--- src/rtl/store_alarm.sv ---
// Exit-scanner alarm: raises a blinking alarm on a stolen scan until the clerk
// acknowledges after a minimum hold time, and keeps saturating scan counts.
module store_alarm #(
    parameter int unsigned BLINK_HALF = 4,
    parameter int unsigned MIN_ALARM  = 8
) (
    input  logic       clk,
    input  logic       reset,
    input  logic       scan_valid,
    input  logic       sale,
    input  logic       stolen,
    input  logic       ack,
    output logic       alarm_led,
    output logic       buzzer,
    output logic [3:0] stolen_cnt,
    output logic [3:0] sale_cnt
);

    typedef enum logic [1:0] {
        IDLE  = 2'd0,
        ALARM = 2'd1,
        CLEAR = 2'd2
    } state_t;

    localparam logic [7:0] HOLD_MAX   = 8'(MIN_ALARM);
    localparam logic [7:0] BLINK_LAST = 8'(BLINK_HALF - 1);
    localparam logic [3:0] CNT_MAX    = 4'hF;

    state_t     state, state_n;
    logic [7:0] hold_tmr, hold_tmr_n;
    logic [7:0] blink_cnt, blink_cnt_n;
    logic       led_n, buzz_n;
    logic [3:0] stolen_cnt_n, sale_cnt_n;
    logic       stolen_hit, sale_hit;

    assign stolen_hit = scan_valid & stolen;
    assign sale_hit   = scan_valid & sale;

    always_ff @(posedge clk or posedge reset) begin
        if (reset) begin
            state      <= IDLE;
            hold_tmr   <= '0;
            blink_cnt  <= '0;
            alarm_led  <= 1'b0;
            buzzer     <= 1'b0;
            stolen_cnt <= '0;
            sale_cnt   <= '0;
        end else begin
            state      <= state_n;
            hold_tmr   <= hold_tmr_n;
            blink_cnt  <= blink_cnt_n;
            alarm_led  <= led_n;
            buzzer     <= buzz_n;
            stolen_cnt <= stolen_cnt_n;
            sale_cnt   <= sale_cnt_n;
        end
    end

    // Outputs are computed from the next state so the registered LED and
    // buzzer line up with the state register without extra latency.
    always_comb begin
        state_n     = state;
        hold_tmr_n  = hold_tmr;
        blink_cnt_n = blink_cnt;
        led_n       = 1'b0;
        buzz_n      = 1'b0;

        case (state)
            IDLE: begin
                if (stolen_hit) begin
                    state_n     = ALARM;
                    hold_tmr_n  = '0;
                    blink_cnt_n = '0;
                    led_n       = 1'b1;
                    buzz_n      = 1'b1;
                end
            end
            ALARM: begin
                if (ack && (hold_tmr == HOLD_MAX)) begin
                    state_n     = CLEAR;
                    hold_tmr_n  = '0;
                    blink_cnt_n = '0;
                end else begin
                    led_n = 1'b1;
                    if (hold_tmr != HOLD_MAX) begin
                        hold_tmr_n = hold_tmr + 8'd1;
                    end
                    if (blink_cnt == BLINK_LAST) begin
                        blink_cnt_n = '0;
                        buzz_n      = ~buzzer;
                    end else begin
                        blink_cnt_n = blink_cnt + 8'd1;
                        buzz_n      = buzzer;
                    end
                end
            end
            CLEAR: begin
                if (!ack) begin
                    state_n = IDLE;
                end
            end
            default: begin
                state_n = IDLE;
            end
        endcase
    end

    always_comb begin
        stolen_cnt_n = stolen_cnt;
        sale_cnt_n   = sale_cnt;
        if (stolen_hit && (stolen_cnt != CNT_MAX)) begin
            stolen_cnt_n = stolen_cnt + 4'd1;
        end
        if (sale_hit && (sale_cnt != CNT_MAX)) begin
            sale_cnt_n = sale_cnt + 4'd1;
        end
    end

endmodule

--- config.mk ---
export PLATFORM = asap7
export DESIGN_NAME = store_alarm
export DESIGN_NICKNAME = d
export VERILOG_FILES = /design/src/rtl/store_alarm.sv
export SDC_FILE = /design/constraint.sdc
export NUM_CORES = 1
export LEC_CHECK = 0
export BUFFER_PORTS_ARGS = -buffer_cell BUFx4_ASAP7_75t_R
export CAP_MARGIN = 20
export CORE_MARGIN = 0.75
export CORE_UTILIZATION = 45
export CORNER = BC
export DETAILED_ROUTE_END_ITERATION = 10
export GPL_ROUTABILITY_DRIVEN = 0
export SYNTH_ARGS = -nofsm -noshare
export SYNTH_HDL_FRONTEND = slang
export SYNTH_SLANG_ARGS = --single-unit
--- constraint.sdc ---
# times in ps, capacitances in fF
create_clock -name clk -period 220 [get_ports clk]
set_clock_uncertainty 5 [all_clocks]
set_input_delay 44 -clock clk [delete_from_list [all_inputs] [get_ports clk]]
set_output_delay 44 -clock clk [all_outputs]
set_load 2 [all_outputs]
Word level (Yosys, flattened, before mapping)
Cells that the tools add are included.
{"block": "word_totals", "inputBits": 6, "wordCells": 51, "regBits": 28, "out_inout_bits": 10}
{"block": "op_classes", "reduce_logical": 8, "muxes": 17, "n_eq_ne": 12, "add_sub_neg": 4, "bitwise_logic": 3}
{"cell": "8-bit 2-to-1 mux", "n": 5}
{"cell": "8-bit case mux with 2 select lines", "n": 2}
{"cell": "8-bit by 1-bit adder with 8-bit output, second input constant", "n": 2}
{"cell": "4-bit by 1-bit adder with 4-bit output, second input constant", "n": 2}
{"cell": "8-bit by 2-bit == test with 1-bit output, second input constant", "n": 1}
{"cell": "8-bit by 4-bit == test with 1-bit output, second input constant", "n": 1}
{"cell": "4-bit != test, second input constant", "n": 2}
{"cell": "8-bit by 4-bit != test with 1-bit output, second input constant", "n": 1}
{"cell": "2-bit 2-to-1 mux", "n": 3}
{"cell": "2-bit != test, second input constant", "n": 3}
{"cell": "3-bit != test, second input constant", "n": 2}
{"cell": "2-bit case mux with 3 select lines", "n": 1}
{"cell": "3-bit AND reduction", "n": 2}
{"cell": "1-bit 2-to-1 mux", "n": 4}
{"cell": "1-bit case mux with 2 select lines", "n": 2}
{"cell": "1-bit logical AND", "n": 3}
{"cell": "1-bit AND", "n": 2}
{"cell": "2-bit by 1-bit == test with 1-bit output, second input constant", "n": 1}
{"cell": "2-bit == test, second input constant", "n": 1}
{"cell": "2-bit zero test", "n": 1}
{"cell": "2-bit AND reduction", "n": 1}
{"cell": "2-bit nonzero test", "n": 1}
{"cell": "1-bit inverter", "n": 1}

Longest topological paths before layout
Gate-level depths: netlist of the first run.
{"block": "depth", "ltp_word": 4, "ltp_mapped": 5}

Worst setup path after synthesis of the first run
Ideal clock, no wire load.
{"block": "synth_path", "path_kind": "flip-flop to flip-flop", "from": "reg hold_tmr[2]", "to": "reg hold_tmr[7]", "setup_ps": 15.3, "t_arrival_ps": 163.3, "path_slack_ps": 36.4, "path_stages_with_launch": 5, "n_path_buf": 0, "cell_sequence": "DFFASRHQNx1 OR4x1 OR4x1 OR4x1 OAI21x1"}
{"block": "synth_via", "elab_chain_len": 4, "word_cells_on_any_way": 9, "classes_between": "add/sub: 1; eq/ne: 3; mux: 3; reduce/logical: 2"}
{"element": "from (decl)", "line": "30", "source": "logic [7:0] hold_tmr, hold_tmr_n;"}
{"element": "from (signal assigned)", "line": "50", "source": "hold_tmr <= hold_tmr_n;"}
{"element": "8-bit by 1-bit adder with 8-bit output or 8-bit by 4-bit == test with 1-bit output (tied branches)", "line": "86, 79"}
{"element": "8-bit 2-to-1 mux or 1-bit logical AND (tied branches)", "line": "85, 79"}
{"element": "8-bit 2-to-1 mux or 3-bit != test (tied branches)"}
{"element": "8-bit case mux with 2 select lines or 3-bit AND reduction (tied branches)"}
Several ways; a longest one is shown, not always the timed one. The select of a mux whose other input is x is not followed.
A chain may end at the register's enable or synchronous reset.

Worst setup path after layout of the first run
Same ends and word-level chain as after synthesis.

==> impl_metrics.env, run 1 <==
export IMPL_dieArea_sq_um=76.6
export IMPL_synthSimpleGateAreaFrac_pct=23.3
export IMPL_crit_required_ps=240
export IMPL_criticalPathCategory="register to register"
export IMPL_timing_final_crit_share_pct=89.6
export IMPL_die_w_um=8.75
export IMPL_tns_ps=0
export IMPL_cts_root_buffer="BUFx2"
export IMPL_worst_r2r_setup_slack_ps=23
export IMPL_clockBufferDepth=2
export IMPL_synth_top_cell_by_area="DFFASRHQNx1"
export IMPL_finalCoreUtilization_pct=55.3
export IMPL_use_m4_pct=1.23
export IMPL_post_drt_wl_per_cell_um=1.56
export IMPL_synth_comb_area_leader="compound AO/OA/AOI/OAI gates"
export IMPL_netlist_instances=162
export IMPL_nets=214
export IMPL_ir_worst_vdd_uv=2430
export IMPL_grt_first_pass_wirelength_um=699
export IMPL_numCtsBuffers=3
export IMPL_grt_usage_pct=6.95
export IMPL_seq_area_frac_synth_pct=44.9
export IMPL_holdPathEnd="state[1]"
export IMPL_htreeDepth=1
export IMPL_ios=16
export IMPL_die_y_um=8.75
export IMPL_cts_tree="built"
export IMPL_ant_nets=0
export IMPL_p_per_area_nw_per_um2=8810
export IMPL_startpoint_type="register"
export IMPL_slew_viol_final=0
export IMPL_yosysTopAreaCellShare_pct=44.9
export IMPL_start_util_pct=46.6
export IMPL_r2r_end="hold_tmr[7]"
export IMPL_fmax_ghz=5.07
export IMPL_yosys_warnings=1
export IMPL_io_buffers=15
export IMPL_leakage_nw=17.5
export IMPL_synth_seq_cells=28
export IMPL_cts_setup_buffers=0
export IMPL_grt_ovfl_total=0
export IMPL_fill_cells=274
export IMPL_yosysUniqueCellTypes=26
export IMPL_cts_resized_gates=0
export IMPL_path_clk_slew_ps=36
export IMPL_layout_cells_non_filler=259
export IMPL_wl_um=403
export IMPL_clkSinkCount=28
export IMPL_worst_pin_slew_ps=62.0
export IMPL_multi_input_area_sq_um=11.6
export IMPL_period_minus_slack_ps=197
export IMPL_synth_area_leaders="DFFASRHQNx1 45%, OAI21x1 5.9%, OA21x2 5.6%"
export IMPL_area_growth_pct=18.7
export IMPL_whs_path_depth=2
export IMPL_status="complete, no violations"
export IMPL_rsz0062_at_grt="false"
export IMPL_cp_arrival_ps=217
export IMPL_fin_ws_ps=22.9
export IMPL_grt_pass1_vias=1540
export IMPL_crit_path_end_kind="register"
export IMPL_clock_latency_ps=39
export IMPL_core_area_sq_um=50.8
export IMPL_synth_area_per_cell_sq_um=0.146
export IMPL_grtUsagem3_pct=13.9
export IMPL_cap_viol_max_count=0
export IMPL_syn_area_sq_um=23.7
export IMPL_vias=1666
export IMPL_synth_xor_area_share_pct=0.678
export IMPL_hold_violations=0
export IMPL_grt_max_degree=29
export IMPL_hp_class="primary input to register"
export IMPL_relSlewSlack_pct=80.6
export IMPL_drc=0
export IMPL_synthAdderAreaFrac_pct=0
export IMPL_place_hpwl_um=304
export IMPL_seqCellArea_sq_um=10.6
export IMPL_dp_cells=255
export IMPL_cts_hold_buf=0
export IMPL_synth_compound_area_share_pct=25.2
export IMPL_busiest_layer="M2"
export IMPL_grtUsagem2_pct=16.4
export IMPL_place_ws_ps=27.7
export IMPL_r2r_cells=4
export IMPL_drt_vias_per_instance=6.43
export IMPL_crit_fanout=6
export IMPL_total_power_uw=247
export IMPL_diodes=0
export IMPL_dr_pass1_iters=4
export IMPL_hold_path_startpoint="ack"
export IMPL_r2r_start="hold_tmr[2]"
export IMPL_setup_viol=0
export IMPL_num_rows=26
export IMPL_drtIter0Drc=26
export IMPL_drive_gt1_share_pct=29.5
-- cell usage after synthesis, drive strengths merged --
library cell and number:
AND2 7, AND3 1, AND4 7, AND5 1
AO21 10, AO211 1, AOI21 5, AOI211 1
BUF 4, DFFASRHQN 28, INV 23, NAND2 5
NOR2 7, NOR3 3, OA21 13, OA211 4
OA221 2, OA31 2, OAI21 12, OR2 8
OR3 6, OR4 8, OR5 2, TIEHI 1
XNOR2 1
-- stage by stage --
stage,hold WS (ps),cell area [sq um]
2_1_floorplan,33.1,24.8
3_3_place_gp,34.2,27.8
3_5_place_dp,34.8,27.8
4_1_cts,16.0,28.1
5_1_grt,14.0,28.1
6_report,16.3,28.1
-- per-layer routing --
layer | up-vias | wire length, um | part of all wire (%)
M7 | - | 0 | 0
M6 | 0 | 0 | 0
M5 | 0 | 11 | 2.7
M4 | 17 | 26 | 6.5
M3 | 78 | 206 | 51
M2 | 941 | 158 | 39
M1 | 630 | - | -
-- cells by family (layout without fill, tap and decap cells) --
kind of cell,count (synthesis),after routing
xor gates and xnor gates,1,1
DFF,28,28
AOI/OAI and AO/OA,50,50
buffers and inverters,27,45
other,1,28
and+or+nand+nor,55,55
-- final cells by class --
cell class              count  share of cell area (%)
clock inverters             1                   0.260
flip-flops and latches     28                    37.8
tie cells                  28                    4.36
repair buffers             18                    6.39
well taps                  52                    5.40
multi-input cells         106                    41.4
inverters                  23                    3.58
clock buffers               3                   0.779
-- worst max path at each step --
stage,slack (ps),end,from
finish,23,hold_tmr[7],hold_tmr[2]
detailed placement,28,hold_tmr[7],hold_tmr[0]
CTS,23,hold_tmr[7],hold_tmr[2]
global placement,29,hold_tmr[7],hold_tmr[0]
floorplan,36,hold_tmr[7],hold_tmr[2]
global route,15,hold_tmr[7],hold_tmr[2]
-- where the power goes --
group	total [mW]	internal [mW]	switching, mW
combinational	0.0182	0.00529	0.0129
clock	0.0812	0.0216	0.0596
sequential	0.148	0.148	0.0000662
total	0.247	0.175	0.0725
-- cell usage in the layout, fill, tap and decap left out, types with 8 or more instances in the layout --
cell,n
AO21x1,10
BUFx4,15
DFFASRHQNx1,28
INVx1,23
OA21x2,13
OAI21x1,12
OR2x2,8
OR4x1,8
TIEHIx1,28
-- registers in the layout, indices dropped and copies added, names as in the netlist --
| signal | cells |
|---|---|
| blink_cnt | 8 |
| hold_tmr | 8 |
| sale_cnt | 4 |
| stolen_cnt | 4 |
| state | 2 |
| alarm_led | 1 |
| buzzer | 1 |
-- critical path, cell delays in order (launching register included) --
cell and delay, ps:
DFFASRHQNx1 62, OR4x1 45, OR4x1 34, OR4x1 30
OAI21x1 7
(Power assumes the default switching activity.)
==> run 2: changes to the inputs <==
--- a/config.mk
+++ b/config.mk
@@ -5,6 +5,7 @@
 export SDC_FILE = /design/constraint.sdc
 export NUM_CORES = 1
 export LEC_CHECK = 0
+export ABC_AREA = 1
 export BUFFER_PORTS_ARGS = -buffer_cell BUFx4_ASAP7_75t_R
 export CAP_MARGIN = 20
 export CORE_MARGIN = 0.75
==> impl_metrics.env, run 2 <==
export IMPL_synth_area_per_cell_sq_um=0.146
export IMPL_relSlewSlack_pct=80.4
export IMPL_timing_final_crit_share_pct=90.7
export IMPL_htreeDepth=1
export IMPL_synth_area_leaders="DFFASRHQNx1 41%, XOR2x2 8.0%, NOR2x1 6.8%"
export IMPL_worstSetupStartpoint="hold_tmr[3]"
export IMPL_diodes=0
export IMPL_drt_vias_per_instance=5.75
export IMPL_seq_area_frac_synth_pct=41.0
export IMPL_clkSinkCount=28
export IMPL_r2r_start="hold_tmr[3]"
export IMPL_synth_common_cells="28 x DFFASRHQNx1, 23 x INVx1, 20 x NOR2x1"
export IMPL_reg_largest_list="blink_cnt: 8 flops, hold_tmr: 8 flops"
export IMPL_dr_pass1_iters=3
export IMPL_worst_r2r_setup_slack_ps=20
export IMPL_slew_viol_final=0
export IMPL_final_cell_mix="28 x DFFASRHQNx1, 28 x TIEHIx1, 23 x INVx1, 20 x NOR2x1, 16 x NAND2x1"
export IMPL_ios=16
export IMPL_fmax_ghz=5.01
export IMPL_rsz0062_at_grt="false"
export IMPL_cts_hold_buf=0
export IMPL_synth_top_cell_by_area="DFFASRHQNx1"
export IMPL_status="complete, no violations"
export IMPL_cts_setup_buffers=0
export IMPL_tns_ps=0
export IMPL_m2Wirelength_um=176
export IMPL_drive_gt1_share_pct=28.0
export IMPL_clockBufferDepth=2
export IMPL_drtIter0Drc=25
export IMPL_criticalPathCategory="register to register"
export IMPL_worst_pin_slew_ps=62.8
export IMPL_grt_first_pass_wirelength_um=685
export IMPL_synthFlopType="DFFASRHQNx1"
export IMPL_ant_nets=0
export IMPL_place_hpwl_um=317
export IMPL_top_layer="M5"
export IMPL_io_buffers=15
export IMPL_yosys_warnings=1
export IMPL_crit_fanout=7
export IMPL_dp_cells=275
export IMPL_cp_slowest_cell="DFFASRHQNx1"
export IMPL_startpoint_type="register"
export IMPL_grt_ovfl_total=0
export IMPL_wl_m3_um=198
export IMPL_ir_worst_vdd_uv=4600
export IMPL_leakage_nw=15.7
export IMPL_cts_root_buffer="BUFx2"
export IMPL_nets=232
export IMPL_numCtsBuffers=3
export IMPL_async_reset_ff_share_pct=100
export IMPL_clock_latency_ps=41
export IMPL_final_area_sq_um=30.7
export IMPL_core_area_sq_um=55.1
export IMPL_wl_um=404
export IMPL_crit_required_ps=241
export IMPL_grt_max_degree=29
export IMPL_netlist_instances=178
export IMPL_cp_arrival_ps=220
export IMPL_grt_usage_pct=6.70
export IMPL_yosysMostFrequentCell="DFFASRHQNx1"
export IMPL_hp_class="primary input to asynchronous set/reset pin"
export IMPL_hold_violations=0
export IMPL_die_y_um=9.09
export IMPL_cts_tree="built"
export IMPL_cap_viol_max_count=0
export IMPL_yosysTopAreaCellShare_pct=41.0
export IMPL_num_rows=27
export IMPL_placed_area_sq_um=30.3
export IMPL_cts_resized_gates=0
export IMPL_start_util_pct=47.0
export IMPL_crit_path_end_kind="register"
export IMPL_yosysUniqueCellTypes=27
export IMPL_grt_pass1_vias=1540
export IMPL_synth_seq_cells=28
export IMPL_die_w_um=9.09
export IMPL_dieArea_sq_um=82.6
export IMPL_p_per_area_nw_per_um2=29700
export IMPL_period_minus_slack_ps=200
export IMPL_drc=0
export IMPL_layout_cells_non_filler=279
export IMPL_post_drt_wl_per_cell_um=1.45
export IMPL_crit_chain="INVx4 -> NAND2x2 -> NOR2x2 -> NAND3x2 -> NAND2x2 -> NOR2x2 -> INVx2 -> OAI21x1"
export IMPL_wl_m4_um=21
export IMPL_vias=1605
export IMPL_fin_hold_ws_ps=21.5
export IMPL_setup_viol=0
export IMPL_slowest_delay_ps=65
export IMPL_path_clk_slew_ps=38
export IMPL_area_growth_pct=18.3
export IMPL_syn_area_sq_um=25.9
## run 2: cell count changes after synthesis, sizes merged, moves of 3 or more
cell	change
OR2	-6
NOR2	+17
INV	+5
NAND3	+6
OA211	-4
OR4	-7
NAND2	+16
XOR2	+13
OAI22	+3
AND4	-7
OA21	-9
NOR3	+3
OR3	-6
AND3	+5
## run 2: power breakdown
group          switching, mW  internal [mW]
Combinational          0.273          0.215
Clock                 0.0597         0.0394
Sequential            0.0709          0.252
Total                  0.403          0.507
## run 2: through the flow
step	power (mW)	utilization [%]	worst slack [ps]
after CTS	0.915	55.6	23.6
final	0.910	55.6	20.5
after detailed placement	0.818	54.9	28.0
after global placement	0.814	54.9	30.7
after global routing	0.945	55.6	17.0
after floorplan	0.722	-	41.0
## run 2: per-layer routing
layer / track usage, % / vias up
M1: - / 624
M2: 16.1 / 914
M3: 13.3 / 58
M4: 1.45 / 9
M5: 1.68 / 0
M6: 0 / 0
M7: 0 / -
## run 2: cell families after synthesis
logic type | count (synthesis) | synth area share [%]
AO/OA/AOI/OAI | 33 | 13.9
XOR/XNOR | 13 | 8.05
flip-flops | 28 | 41.0
other | 1 | 0.169
buffers and inverters | 30 | 6.08
AND/OR/NAND/NOR | 73 | 30.8
## run 2: critical path: cells and delay by family (launching register included)
family	cells	cell delay, ps
simple gates	5	77
buf+inv	2	23
flops	1	65
compound gates	1	10
## run 2: cell type report
| type | count | area, sq um |
|---|---|---|
| fillers | 307 | 24.5 |
| well taps | 54 | 1.57 |
| flip-flops and latches | 28 | 10.6 |
| clock buffers | 4 | 0.394 |
| inverters | 28 | 1.39 |
| multi-input cells | 119 | 13.7 |
| tie cells | 28 | 1.22 |
| repair buffers | 18 | 1.79 |
## run 2: final timing paths
path	depth (start not counted)	to
max	8	blink_cnt[7]
min	3	sale_cnt[0]
max reg2reg	8	blink_cnt[7]
min reg2reg	1	stolen_cnt[2]
max in group asynchronous	3	stolen_cnt[3]
min in group clk	3	sale_cnt[3]
==> run 3: changes to the inputs <==
--- a/config.mk
+++ b/config.mk
@@ -13,6 +13,7 @@
 export CORNER = BC
 export DETAILED_ROUTE_END_ITERATION = 10
 export GPL_ROUTABILITY_DRIVEN = 0
+export SETUP_SLACK_MARGIN = 5.0
 export SYNTH_ARGS = -nofsm -noshare
 export SYNTH_HDL_FRONTEND = slang
 export SYNTH_SLANG_ARGS = --single-unit
==> constraint.sdc (replaced) <==
# times in ps, capacitances in fF
create_clock -name clk -period 220 [get_ports clk]
set_clock_uncertainty 5 [all_clocks]
set_input_delay 33 -clock clk [delete_from_list [all_inputs] [get_ports clk]]
set_output_delay 33 -clock clk [all_outputs]
set_load 2 [all_outputs]
==> impl_metrics.env, run 3 (synthesized netlist as in run 2, its figures left out) <==
export IMPL_crit_chain="NAND2x2 -> NOR2x2 -> NAND2x2 -> NOR2x1 -> AOI21x1 -> NAND2x1 -> NAND2x1"
export IMPL_cap_viol_max_count=0
export IMPL_period_minus_slack_ps=198
export IMPL_hp_class="primary input to asynchronous set/reset pin"
export IMPL_clock_latency_ps=40
export IMPL_p_sw_share_pct=45.4
export IMPL_cp_arrival_ps=219
export IMPL_place_hpwl_um=316
export IMPL_clkSinkCount=28
export IMPL_nets=232
export IMPL_die_w_um=9.09
export IMPL_numCtsBuffers=3
export IMPL_power_switching_uw=407
export IMPL_cts_resized_gates=0
export IMPL_grt_pass1_vias=1494
export IMPL_post_drt_wl_per_cell_um=1.45
export IMPL_cp_slowest_cell="DFFASRHQNx1"
export IMPL_io_buffers=15
export IMPL_ios=16
export IMPL_core_area_sq_um=55.1
export IMPL_setup_viol=0
export IMPL_num_rows=27
export IMPL_fill_cells=302
export IMPL_drive_gt1_share_pct=28.0
export IMPL_power_frac_seq_pct=35.9
export IMPL_relSlewSlack_pct=78.7
export IMPL_placed_area_sq_um=30.3
export IMPL_pwr_share_comb_pct=54.8
export IMPL_grt_max_degree=29
export IMPL_crit_required_ps=241
export IMPL_cts_setup_buffers=0
export IMPL_drtIter0Drc=4
export IMPL_drt_vias_per_instance=5.80
export IMPL_dr_pass1_iters=2
export IMPL_final_area_sq_um=30.6
export IMPL_status="complete, no violations"
export IMPL_slowest_delay_ps=64
export IMPL_cts_hold_buf=0
export IMPL_cts_tree="built"
export IMPL_die_y_um=9.09
export IMPL_start_util_pct=47.0
export IMPL_path_clk_slew_ps=38
export IMPL_clkPwrFrac_pct=9.3
export IMPL_vias=1618
export IMPL_leakage_nw=15.6
export IMPL_hold_violations=0
export IMPL_tns_ps=0
export IMPL_reg_largest_list="blink_cnt: 8 flops, hold_tmr: 8 flops"
export IMPL_timing_final_crit_share_pct=89.8
export IMPL_area_growth_pct=18.0
export IMPL_power_internal_uw=489
export IMPL_grt_first_pass_wirelength_um=691
export IMPL_worst_pin_slew_ps=68.2
export IMPL_slew_viol_final=0
export IMPL_ant_nets=0
export IMPL_dieArea_sq_um=82.6
export IMPL_drc=0
export IMPL_crit_fanout=7
export IMPL_ir_worst_vdd_uv=4230
export IMPL_wl_um=405
export IMPL_htreeDepth=1
export IMPL_rsz0062_at_grt="false"
export IMPL_grt_usage_pct=6.76
export IMPL_final_cell_mix="28 x DFFASRHQNx1, 28 x TIEHIx1, 23 x INVx1, 20 x NOR2x1, 16 x NAND2x1"
export IMPL_cts_root_buffer="BUFx2"
export IMPL_grt_ovfl_total=0
export IMPL_criticalPathCategory="register to register"
export IMPL_fmax_ghz=5.06
export IMPL_p_per_area_nw_per_um2=29300
export IMPL_diodes=0
export IMPL_startpoint_type="register"
export IMPL_clockBufferDepth=2
export IMPL_crit_path_end_kind="register"
[run 3: cell count changes in the layout (fill, tap and decap cells not counted), sizes merged]
cell  before  now
BUF       22   21
INV       28   29
[run 3: final timing paths]
kind                          startpoint            end  slack, ps  depth (start not counted)
max in group asynchronous          reset         buzzer        178                          3
setup reg to reg             hold_tmr[0]    hold_tmr[3]         22                          7
hold / removal                     reset    sale_cnt[0]         11                          3
min in group clk                     ack      alarm_led         19                          3
hold reg to reg            stolen_cnt[3]  stolen_cnt[2]         40                          1
setup / recovery             hold_tmr[0]    hold_tmr[3]         22                          7
[run 3: layer usage]
metal / wire (um) / part of all wire, % / track usage, %
M5: 8 / 2.0 / 1.57
M2: 171 / 42 / 16.3
M7: 0 / 0 / 0
M6: 0 / 0 / 0
M3: 199 / 49 / 13.4
M4: 26 / 6.4 / 1.55
[run 3: through the flow]
| stage | hold slack [ps] | setup WS, ps | util, % | power, mW | instances |
|---|---|---|---|---|---|
| final | 10.9 | 22.4 | 55.4 | 0.896 | 279 |
| after global routing | 11.6 | 15.1 | 55.4 | 0.931 | 279 |
| after CTS | 11.3 | 24.5 | 55.4 | 0.902 | 279 |
| after detailed placement | 39.2 | 30.5 | 54.9 | 0.820 | 275 |
| after global placement | 37.8 | 34.3 | 54.9 | 0.814 | 275 |
| after floorplan | 36.9 | 41.0 | - | 0.722 | 205 |
[run 3: area by class of cell]
cell class	count	area, sq um	area share (%)
flip-flops and latches	28	10.6	34.7
clock inverters	1	0.0729	0.239
tie cells	28	1.22	4.01
well taps	54	1.57	5.15
clock buffers	3	0.219	0.716
repair buffers	18	1.79	5.87
multi-input cells	119	13.7	44.8
inverters	28	1.39	4.53
[run 3: power by group through the flow]
| stage | registers (mW) | logic (mW) | clock network [mW] |
|---|---|---|---|
| after CTS | 0.322 | 0.493 | 0.0861 |
| after floorplan | 0.324 | 0.398 | 0 |
| final | 0.321 | 0.491 | 0.0835 |
| after detailed placement | 0.328 | 0.492 | 0 |
| after global placement | 0.326 | 0.487 | 0 |
| after global routing | 0.327 | 0.513 | 0.0908 |
[run 3: critical path, delay by kind of cell (launching register included)]
family / cells / cell delay, ps
AND/OR/NAND/NOR: 6 / 81
flip-flops: 1 / 64
AO/OA/AOI/OAI: 1 / 31
